$ cat config.mk
export PLATFORM = ihp-sg13g2
export DESIGN_NAME = tsu0_core
export DESIGN_NICKNAME = d
export VERILOG_FILES = /design/src/rtl/tsu0_core.sv
export SDC_FILE = /design/constraint.sdc
export NUM_CORES = 1
export LEC_CHECK = 0
export ABC_AREA = 0
export BUFFER_PORTS_ARGS = -buffer_cell sg13g2_buf_2
export CAP_MARGIN = 20
export CORE_MARGIN = 22
export CORE_UTILIZATION = 55
export CTS_CLUSTER_DIAMETER = 30
export DETAILED_ROUTE_END_ITERATION = 16
export PLACE_DENSITY_LB_ADDON = 0.3
export SKIP_CTS_REPAIR_TIMING = 1
export SLEW_MARGIN = 20
export SYNTH_ARGS = -nofsm -noshare
export SYNTH_HDL_FRONTEND = slang
export SYNTH_SLANG_ARGS = --single-unit
export TNS_END_PERCENT = 5
$ cat constraint.sdc
create_clock -name sysclk -period 3.3 [get_ports sysclk]
set_input_delay 0.495 -clock sysclk [delete_from_list [all_inputs] [get_ports sysclk]]
set_output_delay 0.495 -clock sysclk [all_outputs]
set_load 0.01 [all_outputs]
$ cat src/rtl/tsu0_core.sv
// tsu0 accumulator CPU core: fetch/exec sequencer over async ROM and handshaked RAM.
// Optional stack bounds checking is enabled by defining TSU0_STACK_CHECK_EN.
module tsu0_core #(
    parameter int ADDR_SIZE   = 12,
    parameter int WORD_SIZE   = 16,
    parameter int OPCODE_SIZE = 4,
    parameter int STACK_BASE  = 191,
    parameter int STACK_LIMIT = 254
) (
    input  logic                 sysclk,
    input  logic                 rst,
    output logic [ADDR_SIZE-1:0] rom_addr,
    input  logic [WORD_SIZE-1:0] rom_data,
    output logic [ADDR_SIZE-1:0] mem_addr,
    output logic [WORD_SIZE-1:0] mem_in,
    output logic                 mem_write,
    input  logic [WORD_SIZE-1:0] mem_out,
    input  logic                 mem_ready,
    output logic                 halted,
    output logic                 fault,
    output logic [1:0]           fault_code
);

    if (WORD_SIZE - OPCODE_SIZE != ADDR_SIZE) begin : g_size_err
        $error("tsu0_core: WORD_SIZE-OPCODE_SIZE must equal ADDR_SIZE");
    end
    if (STACK_LIMIT < STACK_BASE) begin : g_stack_err
        $error("tsu0_core: STACK_LIMIT below STACK_BASE");
    end

    typedef enum logic [1:0] {FETCH, EXEC, HALT, FAULT} state_t;

    localparam logic [OPCODE_SIZE-1:0] OP_LD   = OPCODE_SIZE'(0);
    localparam logic [OPCODE_SIZE-1:0] OP_ST   = OPCODE_SIZE'(1);
    localparam logic [OPCODE_SIZE-1:0] OP_ADD  = OPCODE_SIZE'(2);
    localparam logic [OPCODE_SIZE-1:0] OP_SUB  = OPCODE_SIZE'(3);
    localparam logic [OPCODE_SIZE-1:0] OP_JMP  = OPCODE_SIZE'(4);
    localparam logic [OPCODE_SIZE-1:0] OP_BPL  = OPCODE_SIZE'(5);
    localparam logic [OPCODE_SIZE-1:0] OP_BNZ  = OPCODE_SIZE'(6);
    localparam logic [OPCODE_SIZE-1:0] OP_HLT  = OPCODE_SIZE'(7);
    localparam logic [OPCODE_SIZE-1:0] OP_PUSH = OPCODE_SIZE'(8);
    localparam logic [OPCODE_SIZE-1:0] OP_POP  = OPCODE_SIZE'(9);
    localparam logic [OPCODE_SIZE-1:0] OP_AND  = OPCODE_SIZE'(10);
    localparam logic [OPCODE_SIZE-1:0] OP_OR   = OPCODE_SIZE'(11);
    localparam logic [ADDR_SIZE-1:0]   SP_RST  = ADDR_SIZE'(STACK_BASE);
    localparam logic [ADDR_SIZE-1:0]   A_ONE   = ADDR_SIZE'(1);

    state_t               r_state, w_state_n;
    logic [ADDR_SIZE-1:0] r_ip, w_ip_n;
    logic [ADDR_SIZE-1:0] r_sp, w_sp_n;
    logic [WORD_SIZE-1:0] r_acc, w_acc_n;
    logic [WORD_SIZE-1:0] r_ir, w_ir_n;
    logic [ADDR_SIZE-1:0] r_mem_addr, w_mem_addr_n;
    logic [WORD_SIZE-1:0] r_mem_in, w_mem_in_n;
    logic                 r_mem_write, w_mem_write_n;
    logic                 r_halted, w_halted_n;
    logic                 r_fault, w_fault_n;
    logic [1:0]           r_fault_code, w_fault_code_n;

    logic [OPCODE_SIZE-1:0] w_op;
    logic [OPCODE_SIZE-1:0] w_fop;
    logic [ADDR_SIZE-1:0]   w_s;
    logic                   w_full;
    logic                   w_empty;

    assign w_op  = r_ir[WORD_SIZE-1 -: OPCODE_SIZE];
    assign w_fop = rom_data[WORD_SIZE-1 -: OPCODE_SIZE];
    assign w_s   = r_ir[ADDR_SIZE-1:0];

`ifdef TSU0_STACK_CHECK_EN
    localparam logic [ADDR_SIZE-1:0] SP_FULL = ADDR_SIZE'(STACK_LIMIT + 1);
    assign w_full  = (r_sp == SP_FULL);
    assign w_empty = (r_sp == SP_RST);
`else
    assign w_full  = 1'b0;
    assign w_empty = 1'b0;
`endif

    always_ff @(posedge sysclk) begin
        if (rst) begin
            r_state      <= FETCH;
            r_ip         <= '0;
            r_sp         <= SP_RST;
            r_acc        <= '0;
            r_ir         <= '0;
            r_mem_addr   <= '0;
            r_mem_in     <= '0;
            r_mem_write  <= 1'b0;
            r_halted     <= 1'b0;
            r_fault      <= 1'b0;
            r_fault_code <= 2'd0;
        end else begin
            r_state      <= w_state_n;
            r_ip         <= w_ip_n;
            r_sp         <= w_sp_n;
            r_acc        <= w_acc_n;
            r_ir         <= w_ir_n;
            r_mem_addr   <= w_mem_addr_n;
            r_mem_in     <= w_mem_in_n;
            r_mem_write  <= w_mem_write_n;
            r_halted     <= w_halted_n;
            r_fault      <= w_fault_n;
            r_fault_code <= w_fault_code_n;
        end
    end

    always_comb begin
        w_state_n      = r_state;
        w_ip_n         = r_ip;
        w_sp_n         = r_sp;
        w_acc_n        = r_acc;
        w_ir_n         = r_ir;
        w_mem_addr_n   = r_mem_addr;
        w_mem_in_n     = r_mem_in;
        w_mem_write_n  = r_mem_write;
        w_halted_n     = r_halted;
        w_fault_n      = r_fault;
        w_fault_code_n = r_fault_code;
        case (r_state)
            FETCH: begin
                // Write ops launch their strobe here so it is live on EXEC entry.
                w_ir_n        = rom_data;
                w_ip_n        = r_ip + A_ONE;
                w_mem_addr_n  = rom_data[ADDR_SIZE-1:0];
                w_mem_write_n = 1'b0;
                w_state_n     = EXEC;
                if (w_fop == OP_POP) begin
                    w_mem_addr_n = r_sp - A_ONE;
                end else if (w_fop == OP_ST) begin
                    w_mem_in_n    = r_acc;
                    w_mem_write_n = 1'b1;
                end else if (w_fop == OP_PUSH) begin
                    w_mem_addr_n  = r_sp;
                    w_mem_in_n    = r_acc;
                    w_mem_write_n = !w_full;
                end
            end
            EXEC: begin
                case (w_op)
                    OP_LD, OP_ADD, OP_SUB, OP_AND, OP_OR: begin
                        if (mem_ready) begin
                            w_state_n = FETCH;
                            case (w_op)
                                OP_ADD:  w_acc_n = r_acc + mem_out;
                                OP_SUB:  w_acc_n = r_acc - mem_out;
                                OP_AND:  w_acc_n = r_acc & mem_out;
                                OP_OR:   w_acc_n = r_acc | mem_out;
                                default: w_acc_n = mem_out;
                            endcase
                        end
                    end
                    OP_POP: begin
                        if (w_empty) begin
                            w_fault_n      = 1'b1;
                            w_fault_code_n = 2'd3;
                            w_state_n      = FAULT;
                        end else if (mem_ready) begin
                            w_acc_n   = mem_out;
                            w_sp_n    = r_sp - A_ONE;
                            w_state_n = FETCH;
                        end
                    end
                    OP_ST: begin
                        if (mem_ready) begin
                            w_mem_write_n = 1'b0;
                            w_state_n     = FETCH;
                        end
                    end
                    OP_PUSH: begin
                        if (w_full) begin
                            w_fault_n      = 1'b1;
                            w_fault_code_n = 2'd2;
                            w_state_n      = FAULT;
                        end else if (mem_ready) begin
                            w_mem_write_n = 1'b0;
                            w_sp_n        = r_sp + A_ONE;
                            w_state_n     = FETCH;
                        end
                    end
                    OP_JMP: begin
                        w_ip_n    = w_s;
                        w_state_n = FETCH;
                    end
                    OP_BPL: begin
                        if (!r_acc[WORD_SIZE-1]) w_ip_n = w_s;
                        w_state_n = FETCH;
                    end
                    OP_BNZ: begin
                        if (r_acc != '0) w_ip_n = w_s;
                        w_state_n = FETCH;
                    end
                    OP_HLT: begin
                        w_halted_n = 1'b1;
                        w_state_n  = HALT;
                    end
                    default: begin
                        w_fault_n      = 1'b1;
                        w_fault_code_n = 2'd1;
                        w_state_n      = FAULT;
                    end
                endcase
            end
            HALT, FAULT: begin
                w_mem_write_n = 1'b0;
            end
            default: w_state_n = FETCH;
        endcase
    end

    assign rom_addr   = r_ip;
    assign mem_addr   = r_mem_addr;
    assign mem_in     = r_mem_in;
    assign mem_write  = r_mem_write;
    assign halted     = r_halted;
    assign fault      = r_fault;
    assign fault_code = r_fault_code;

endmodule

==> impl_metrics.yaml, run 1 <==
run_status:
  status: "complete, but fails checks"
  violations: "fanout limit"
floorplanning:
  die_y_um: 193
  die_x_um: 193
  start_util_pct: 55.8
  io_pins: 80
  dieArea_um2: 37300
  placementRows: 39
  nWellTaps: 0
  core_area_um2: 21900
logic_synthesis:
  synth.distinct_cells: 38
  yosys_warnings: 1
  synth_top_area_share_pct: 35.6
  synthMostInstantiatedCell: "nand2_1"
  synthTopCellsByCount: "nand2_1, a21oi_1, dfrbpq_1"
  postSynthCellCount: 938
  yosysSeqAreaShare_pct: 35.6
  ys_ff_latch: 89
  synth_area_leaders: "dfrbpq_1, nand2_1, a21oi_1"
  synth_top_cell_by_area: "dfrbpq_1"
  synth_area_um2: 12200
  syn-mean-instance-area_um2: 13.0
  synth_ff_type: "dfrbpq_1"
placement:
  dpl.hpwl_mm: 20.4
  place.gp.congestion: 0.495
  dpl_worst_slack_ns: 0.423
  portBuffers: 78
clock_tree:
  clk_latency_ns: 0.30
  clkTransAtPathRegs_ns: 0.03
  cts.sinks: 89
  cts_buffers: 17
  cts_tree: "built"
  cts_root_buf: "buf_8"
  cts-htree-levels: 4
  cts.path.max_buffers: 2
route:
  drc: 0
  drt-total-wl_mm: 25.6
  num_vias: 6686
  drt-wirelength-per-cell_um: 23.0
  antenna_left: 0
  vias_per_cell: 6.02
  drt-pass1-iter-count: 5
  drt_iter0_drc: 423
sta:
  timing.final.crit_share_pct: 82.0
  drv_fanout: 1
  finClkSkew_ns: 0.0103
  setup_violations: 0
  fin_crit_ns: 2.71
  fin_setup_tns_ns: 0
  drv_slew: 0
  fin_ws_ns: 0.595
  worst_hold_slack_ns: 0.292
  hold_viol: 0
  rsz0062_at_grt: "no"
  fmax_ghz: 0.370
  slew_headroom_pct: 78.3
  worst_pin_slew_ns: 0.545
job:
  drv_cap: 0
power_and_ir_drop:
  total_leakage_power_nw: 547
  ir_drop_v: 0.00394
  fin_total_pwr_mw: 3.01
  powerDensity_nw_per_um2: 214
setup_path:
  startpoint_type: "flop"
  end_kind: "flop"
  path_max_fanout: 8
  cp_top_family: "compound AO/OA/AOI/OAI gates"
  critical_path_class: "reg -> reg"
  cp_cell_sequence: "buf_1 > nor2_2 > buf_1 > a21oi_1 > nor4_1 > a221oi_1 > o21ai_1 > a21o_1 > a221oi_1 > a21oi_1 > a21oi_2 > xor2_1 > nor4_1 > or4_1"
  cp_data_required_time_ns: 3.48
  worst_ep_arrival_time_ns: 2.89
  cp_slowest_cell: "a221oi_1"
  cp_num_buf_inv: 2
  crit_path_max_incr_delay_ns: 0.41
grt:
  grt_pass1_wl_mm: 40.5
  grt_max_degree: 17
  grt_usage_pct: 9.36
  antenna_found_initial: 0
  overflow: 0
  grt_pass1_vias: 6487
worst_hold_path:
  hp-class: "reg -> reg"
cells_and_area:
  multi_input_area_um2: 6750
  num-fill-cells: 1233
  n_antenna_cell: 0
  nNetsFinal: 1140
  syn_to_final_growth_pct: 15.2
  regArea_um2: 4360
  drive_gt1_share_pct: 9.73
layout by cell type, fill, tap and decap left out, types with 6 or more instances in the layout:
master,n
a21o_1,26
a21oi_1,93
a221oi_1,20
a22oi_1,47
and2_1,22
buf_1,84
buf_16,16
buf_2,79
dfrbpq_1,89
inv_1,47
mux2_1,7
nand2_1,162
nand2b_1,15
nand3_1,14
nand3b_1,6
nand4_1,6
nor2_1,61
nor2b_1,12
nor3_1,26
nor4_1,15
o21ai_1,85
or2_1,16
tiehi,89
xnor2_1,26
xor2_1,18
metal layers:
layer   track usage, %  share of wire, %  wire [µm]
Metal2            24.3                52      13300
Metal3            14.2                43      11100
Metal4           0.159               4.4       1130
Metal5               0             0.094         24
tightest hold or removal path, cell delays in order, from the launching register on:
cell	delay (ns)
dfrbpq_1	0.18
nand2_1	0.03
a21oi_1	0.05
sequential cells by signal (all words and copies together), names as in the netlist:
signal     count
fault          1
halted         1
mem_addr      12
mem_in        16
mem_write      1
r_acc         16
r_ir          16
r_sp          12
r_state        2
rom_addr      12
worst paths after layout:
path                                to  depth (start not counted)  slack (ns)                 startpoint
max reg2reg     r_acc[11]$_SDFFE_PP0P_                         14        0.59      r_ir[15]$_SDFFE_PP0P_
max             r_acc[11]$_SDFFE_PP0P_                         14        0.59      r_ir[15]$_SDFFE_PP0P_
min reg2reg  mem_addr[10]$_SDFFE_PP0P_                          2        0.29  mem_addr[10]$_SDFFE_PP0P_
min          mem_addr[10]$_SDFFE_PP0P_                          2        0.29  mem_addr[10]$_SDFFE_PP0P_
layout make-up:
cell class | count | share of cell area [%]
Clock inverter | 7 | 0.270
Tie cell | 90 | 4.64
Sequential cell | 89 | 30.9
Multi-Input combinational cell | 704 | 47.9
Timing Repair Buffer | 163 | 9.41
Inverter | 40 | 1.55
Clock buffer | 17 | 5.32
per-stage QoR:
step,utilization (%),std cells,area [µm²]
after floorplan,-,1026,12900
after global placement,60.6,1086,13300
after global routing,64.2,1110,14100
after CTS,64.2,1110,14100
after detailed placement,60.6,1086,13300
final,64.2,1110,14100
power by group:
group	switching, mW	internal [mW]	total, mW
clock network	0.342	0.732	1.07
registers	0.0313	1.51	1.55
logic	0.246	0.143	0.389
total	0.619	2.39	3.01
cells by family (layout without fill, tap and decap cells):
group | count (synthesis) | after routing | share of synthesized area [%]
compound gates | 274 | 274 | 22.8
xor+xnor | 44 | 44 | 5.22
mux | 7 | 7 | 1.04
other cells | 2 | 90 | 0.119
flops | 89 | 89 | 35.6
buf+inv | 143 | 227 | 9.11
simple gates | 379 | 379 | 26.1
(Power assumes the default switching activity.)
==> run 2, diff against run 1 <==
==> constraint.sdc (replaced) <==
create_clock -name sysclk -period 2.2 [get_ports sysclk]
set_input_delay 0.33 -clock sysclk [delete_from_list [all_inputs] [get_ports sysclk]]
set_output_delay 0.33 -clock sysclk [all_outputs]
set_load 0.01 [all_outputs]
==> impl_metrics.yaml, run 2 (synthesis results as in run 1) <==
run_status:
  status: "complete, but fails checks"
  violations: "fanout limit, setup timing"
worst_hold_path:
  whs_path_depth: 3
  hold_start: "rom_data[14]"
  hp-class: "in -> reg"
  hold_end: "r_ir[14]$_SDFFE_PP0P_"
setup_path:
  worstReg2RegEnd: "r_acc[11]$_SDFFE_PP0P_"
  crit_cells: 14
  cp_top_family: "compound AO/OA/AOI/OAI gates"
  critical_path_class: "reg -> reg"
  startpoint_type: "flop"
  r2r_setup_slack_ns: -0.004
  rr_startpoint: "r_ir[14]$_SDFFE_PP0P_"
  crit_path_max_incr_delay_ns: 0.25
  end_kind: "flop"
  reg2reg_depth: 14
  cp_cell_sequence: "nor2_2 > a221oi_1 > o21ai_1 > a221oi_1 > buf_2 > o21ai_1 > a21o_1 > a221oi_1 > buf_8 > nand2_2 > a21oi_2 > xor2_1 > nor4_2 > or4_1"
  worst_ep_arrival_time_ns: 2.39
  cp_num_buf_inv: 2
  cpMostUsedCell: "a221oi_1"
  cp_slowest_cell: "dfrbpq_2"
  path_max_fanout: 7
  cp_data_required_time_ns: 2.38
sta:
  hold_viol: 0
  fin_ws_ns: -0.00412
  worst_pin_slew_ns: 0.574
  fin_crit_ns: 2.20
  finClkSkew_ns: 0.00793
  timing.final.crit_share_pct: 100
  setup_violations: 1
  drv_fanout: 1
  fmax_ghz: 0.454
  slew_headroom_pct: 77.1
  drv_slew: 0
  rsz0062_at_grt: "yes"
clock_tree:
  cts_tree: "built"
  cts.path.max_buffers: 2
  cts-htree-levels: 4
  clk_latency_ns: 0.30
  cts_buffers: 17
  clkTransAtPathRegs_ns: 0.03
  cts.sinks: 89
  cts_root_buf: "buf_8"
power_and_ir_drop:
  p_int_mw: 3.61
  ir_drop_v: 0.00640
  total_leakage_power_nw: 535
  p_sw_mw: 0.968
  powerDensity_nw_per_um2: 313
  seq_power_share_pct: 50.7
  p_sw_share_pct: 21.1
  fin_total_pwr_mw: 4.57
  p_comb_share_pct: 13.6
  clock_power_share_pct: 35.7
route:
  vias_per_cell: 5.94
  drt_iter0_drc: 489
  drc: 0
  drt-pass1-iter-count: 6
  antenna_left: 0
  drt-total-wl_mm: 26.5
  num_vias: 6921
  drt-wirelength-per-cell_um: 22.8
cells_and_area:
  regArea_um2: 4370
  multi_input_area_um2: 6800
  mostFrequentLayoutCells: "nand2_1, buf_1, a21oi_1, tiehi, buf_2"
  syn_to_final_growth_pct: 19.4
  fin_area_um2: 14600
  num-fill-cells: 1136
  n_antenna_cell: 0
  mostFrequentLayoutCell: "nand2_1"
  drive_gt1_share_pct: 11.2
  nNetsFinal: 1195
placement:
  place_area_um2: 13700
  dpl.hpwl_mm: 21.0
  portBuffers: 78
  dpl_worst_slack_ns: -0.0915
  place.gp.congestion: 0.496
floorplanning:
  die_x_um: 193
  start_util_pct: 55.8
  die_y_um: 193
  core_area_um2: 21900
  placementRows: 39
  dieArea_um2: 37300
  io_pins: 80
  nWellTaps: 0
grt:
  grt_max_degree: 17
  grt_usage_pct: 9.57
  grt_pass1_vias: 6796
  overflow: 0
  antenna_found_initial: 0
  grt_pass1_wl_mm: 41.6
job:
  drv_cap: 0
==> run 2: cell count changes in the layout (fill, tap and decap cells not counted), moves of 2 or more <==
| cell | delta |
|---|---|
| dfrbpq_1 | -3 |
| a21oi_2 | +2 |
| a21oi_1 | -2 |
| buf_1 | +43 |
| buf_2 | +9 |
| buf_8 | +2 |
| nor4_2 | +3 |
| dfrbpq_2 | +3 |
| nor4_1 | -3 |
==> run 2: cell type report <==
class	instances	share of cell area, %
tie cells	90	4.47
multi-input cells	704	46.6
clock inverters	7	0.261
inverters	40	1.49
clock buffers	17	5.13
flip-flops and latches	89	29.9
repair buffers	218	12.2
==> run 2: worst max path at each step <==
stage | start | end | slack [ns]
after floorplan | mem_out[1] | r_acc[11]$_SDFFE_PP0P_ | 0.1
after global placement | mem_out[1] | r_acc[11]$_SDFFE_PP0P_ | -0.03
after detailed placement | mem_out[1] | r_acc[11]$_SDFFE_PP0P_ | -0.09
after CTS | r_ir[14]$_SDFFE_PP0P_ | r_acc[11]$_SDFFE_PP0P_ | 0.03
after global routing | r_ir[14]$_SDFFE_PP0P_ | r_acc[11]$_SDFFE_PP0P_ | -0.1
final | r_ir[14]$_SDFFE_PP0P_ | r_acc[11]$_SDFFE_PP0P_ | -0.004
==> run 2: stage by stage <==
stage | utilization, % | std cells | setup TNS [ns] | hold slack (ns)
final | 66.6 | 1165 | -0.00412 | 0.212
after global routing | 66.6 | 1165 | -0.520 | 0.185
after CTS | 66.2 | 1163 | 0 | 0.191
after detailed placement | 62.6 | 1139 | -0.351 | 0.275
after global placement | 62.6 | 1139 | -0.0308 | 0.275
after floorplan | - | 1026 | 0 | 0.277
==> run 2: power by group through the flow <==
stage / clock, mW / sequential (mW) / combinational (mW)
final: 1.63 / 2.32 / 0.621
after global routing: 1.71 / 2.32 / 0.687
after CTS: 1.65 / 2.32 / 0.605
after detailed placement: 0 / 2.34 / 0.601
after global placement: 0 / 2.33 / 0.591
after floorplan: 0 / 2.32 / 0.437
==> run 2: per-layer routing <==
| metal | vias up | share of wire [%] | GRT usage (%) | wire length [µm] |
|---|---|---|---|---|
| Metal5 | - | 0.18 | 0 | 48 |
| Metal4 | 4 | 5.3 | 0.513 | 1400 |
| Metal3 | 226 | 43 | 14.7 | 11400 |
| Metal2 | 3062 | 52 | 24.2 | 13700 |
| Metal1 | 3629 | - | - | - |
==> run 2: worst register-to-register path: stages (launching register included) <==
cell and delay (ns):
dfrbpq_2 0.25, nor2_2 0.10, a221oi_1 0.18, o21ai_1 0.12, a221oi_1 0.20, buf_2 0.14, o21ai_1 0.08, a21o_1 0.14
a221oi_1 0.21, buf_8 0.14, nand2_2 0.05, a21oi_2 0.08, xor2_1 0.15, nor4_2 0.06, or4_1 0.20
==> run 3, diff against run 2 <==
--- a/config.mk
+++ b/config.mk
@@ -10,9 +10,10 @@
 export CAP_MARGIN = 20
 export CORE_MARGIN = 22
 export CORE_UTILIZATION = 55
-export CTS_CLUSTER_DIAMETER = 30
+export CTS_CLUSTER_DIAMETER = 40
 export DETAILED_ROUTE_END_ITERATION = 16
 export PLACE_DENSITY_LB_ADDON = 0.3
+export SETUP_SLACK_MARGIN = 0.2
 export SKIP_CTS_REPAIR_TIMING = 1
 export SLEW_MARGIN = 20
 export SYNTH_ARGS = -nofsm -noshare
==> constraint.sdc (replaced) <==
create_clock -name sysclk -period 1.9 [get_ports sysclk]
set_input_delay 0.285 -clock sysclk [delete_from_list [all_inputs] [get_ports sysclk]]
set_output_delay 0.285 -clock sysclk [all_outputs]
set_load 0.01 [all_outputs]
==> impl_metrics.yaml, run 3 (synthesis results as in run 1) <==
run_status:
  status: "complete, but fails checks"
  violations: "fanout limit, setup timing"
sta:
  finClkSkew_ns: 0.0116
  rsz0062_at_grt: "yes"
  fin_crit_ns: 2.20
  timing.final.crit_share_pct: 116
  setup_violations: 11
  slew_headroom_pct: 87.1
  worst_pin_slew_ns: 0.322
  fmax_ghz: 0.455
  hold_viol: 0
  drv_fanout: 1
  fin_ws_ns: -0.296
  drv_slew: 0
clock_tree:
  cts_root_buf: "buf_8"
  cts_buffers: 17
  cts-htree-levels: 4
  cts.sinks: 89
  clkTransAtPathRegs_ns: 0.03
  clk_latency_ns: 0.30
  cts.path.max_buffers: 2
  cts_tree: "built"
power_and_ir_drop:
  total_leakage_power_nw: 503
  p_sw_mw: 1.12
  ir_drop_v: 0.0147
  p_sw_share_pct: 20.9
  powerDensity_nw_per_um2: 354
  p_int_mw: 4.25
  seq_power_share_pct: 50.0
  clock_power_share_pct: 35.9
  fin_total_pwr_mw: 5.37
  p_comb_share_pct: 14.1
route:
  drt-wirelength-per-cell_um: 22.4
  vias_per_cell: 5.88
  drt-total-wl_mm: 27.3
  drc: 0
  num_vias: 7162
  antenna_left: 0
  drt-pass1-iter-count: 4
  wl_metal2_mm: 14.2
  metal4_length_mm: 1.56
  routed-wl-metal3_mm: 11.6
  drt_iter0_drc: 470
floorplanning:
  die_y_um: 193
  die_x_um: 193
  nWellTaps: 0
  placementRows: 39
  start_util_pct: 55.8
  core_area_um2: 21900
  dieArea_um2: 37300
  io_pins: 80
grt:
  overflow: 0
  grt_pass1_wl_mm: 43.1
  antenna_found_initial: 0
  grt_usage_pct: 9.87
  grt_pass1_vias: 6962
  grt_max_degree: 17
placement:
  portBuffers: 78
  dpl.hpwl_mm: 21.3
  place.gp.congestion: 0.504
  place_area_um2: 14100
cells_and_area:
  mostFrequentLayoutCell: "buf_1"
  nNetsFinal: 1240
  syn_to_final_growth_pct: 23.8
  fin_area_um2: 15100
  drive_gt1_share_pct: 14.2
  mostFrequentLayoutCells: "buf_1, nand2_1, buf_2, tiehi, a21oi_1"
  num-fill-cells: 1136
  n_antenna_cell: 0
worst_hold_path:
  hp-class: "in -> reg"
job:
  drv_cap: 0
setup_path:
  cp_cell_sequence: "buf_2 > and2_2 > buf_2 > a21oi_1 > a221oi_1 > buf_1 > a21oi_2 > a21o_1 > a221oi_1 > buf_4 > buf_1 > a21oi_2 > a21oi_2 > a21o_1 > and4_1 > nor3_1"
  cp_data_required_time_ns: 2.08
  cpMostUsedCell: "a21oi_2"
  worst_ep_arrival_time_ns: 2.38
  startpoint_type: "flop"
  end_kind: "flop"
  r2r_setup_slack_ns: -0.30
  crit_path_max_incr_delay_ns: 0.23
  cp_slowest_cell: "a221oi_1"
  critical_path_class: "reg -> reg"
  cp_num_buf_inv: 5
  cp_top_family: "compound AO/OA/AOI/OAI gates"
  path_max_fanout: 7
==> run 3: cell types whose count changed in the layout (fill, tap and decap cells not counted), sizes merged <==
cell | previous run | this run
buf | 235 | 288
==> run 3: metal layers <==
layer   vias to the layer above  part of all wire [%]  global-route usage [%]
Metal3                      267                    42                    14.9
Metal1                     3720                     -                       -
Metal5                        -                     0                       0
Metal2                     3175                    52                    25.5
Metal4                        0                   5.7                   0.403
==> run 3: cell type report <==
cell class / instances / area, µm² / area share (%)
flip-flops and latches: 89 / 4370 / 28.9
clock buffers: 25 / 807 / 5.33
tie cells: 90 / 653 / 4.31
inverters: 40 / 218 / 1.44
clock inverters: 7 / 38.1 / 0.252
multi-input cells: 704 / 6900 / 45.6
repair buffers: 263 / 2160 / 14.2
==> run 3: worst register-to-register path, stage by stage, from the launching register on <==
cell and delay [ns]:
dfrbpq_2 0.19, buf_2 0.08, and2_2 0.16, buf_2 0.14, a21oi_1 0.08, a221oi_1 0.23, buf_1 0.13, a21oi_2 0.03
a21o_1 0.14, a221oi_1 0.17, buf_4 0.16, buf_1 0.08, a21oi_2 0.07, a21oi_2 0.12, a21o_1 0.10, and4_1 0.14
nor3_1 0.04
==> run 3: power groups by stage <==
stage | Clock, mW | Sequential [mW] | Combinational (mW)
floorplan | 0 | 2.68 | 0.509
global placement | 0 | 2.70 | 0.706
global route | 2.03 | 2.69 | 0.843
finish | 1.93 | 2.68 | 0.759
CTS | 1.95 | 2.68 | 0.729
detailed placement | 0 | 2.70 | 0.722
==> run 3: worst paths after layout <==
check | depth (start not counted) | startpoint | to
setup / recovery | 16 | r_ir[13]$_SDFFE_PP0P_ | r_acc[15]$_SDFFE_PP0P_
hold / removal | 3 | rom_data[4] | r_ir[4]$_SDFFE_PP0P_
setup reg to reg | 16 | r_ir[13]$_SDFFE_PP0P_ | r_acc[15]$_SDFFE_PP0P_
hold reg to reg | 2 | halted$_SDFFE_PP0P_ | halted$_SDFFE_PP0P_
==> run 3: metrics by stage <==
step / setup slack [ns] / utilization [%] / setup TNS, ns / hold WS (ns) / cells
global route: -0.410 / 69.0 / -4.08 / 0.146 / 1218
global placement: -0.250 / 64.1 / -2.23 / 0.277 / 1180
detailed placement: -0.352 / 64.1 / -2.93 / 0.276 / 1180
floorplan: -0.129 / - / -0.436 / 0.277 / 1026
CTS: -0.260 / 68.0 / -2.04 / 0.150 / 1212
finish: -0.296 / 69.0 / -2.53 / 0.165 / 1218
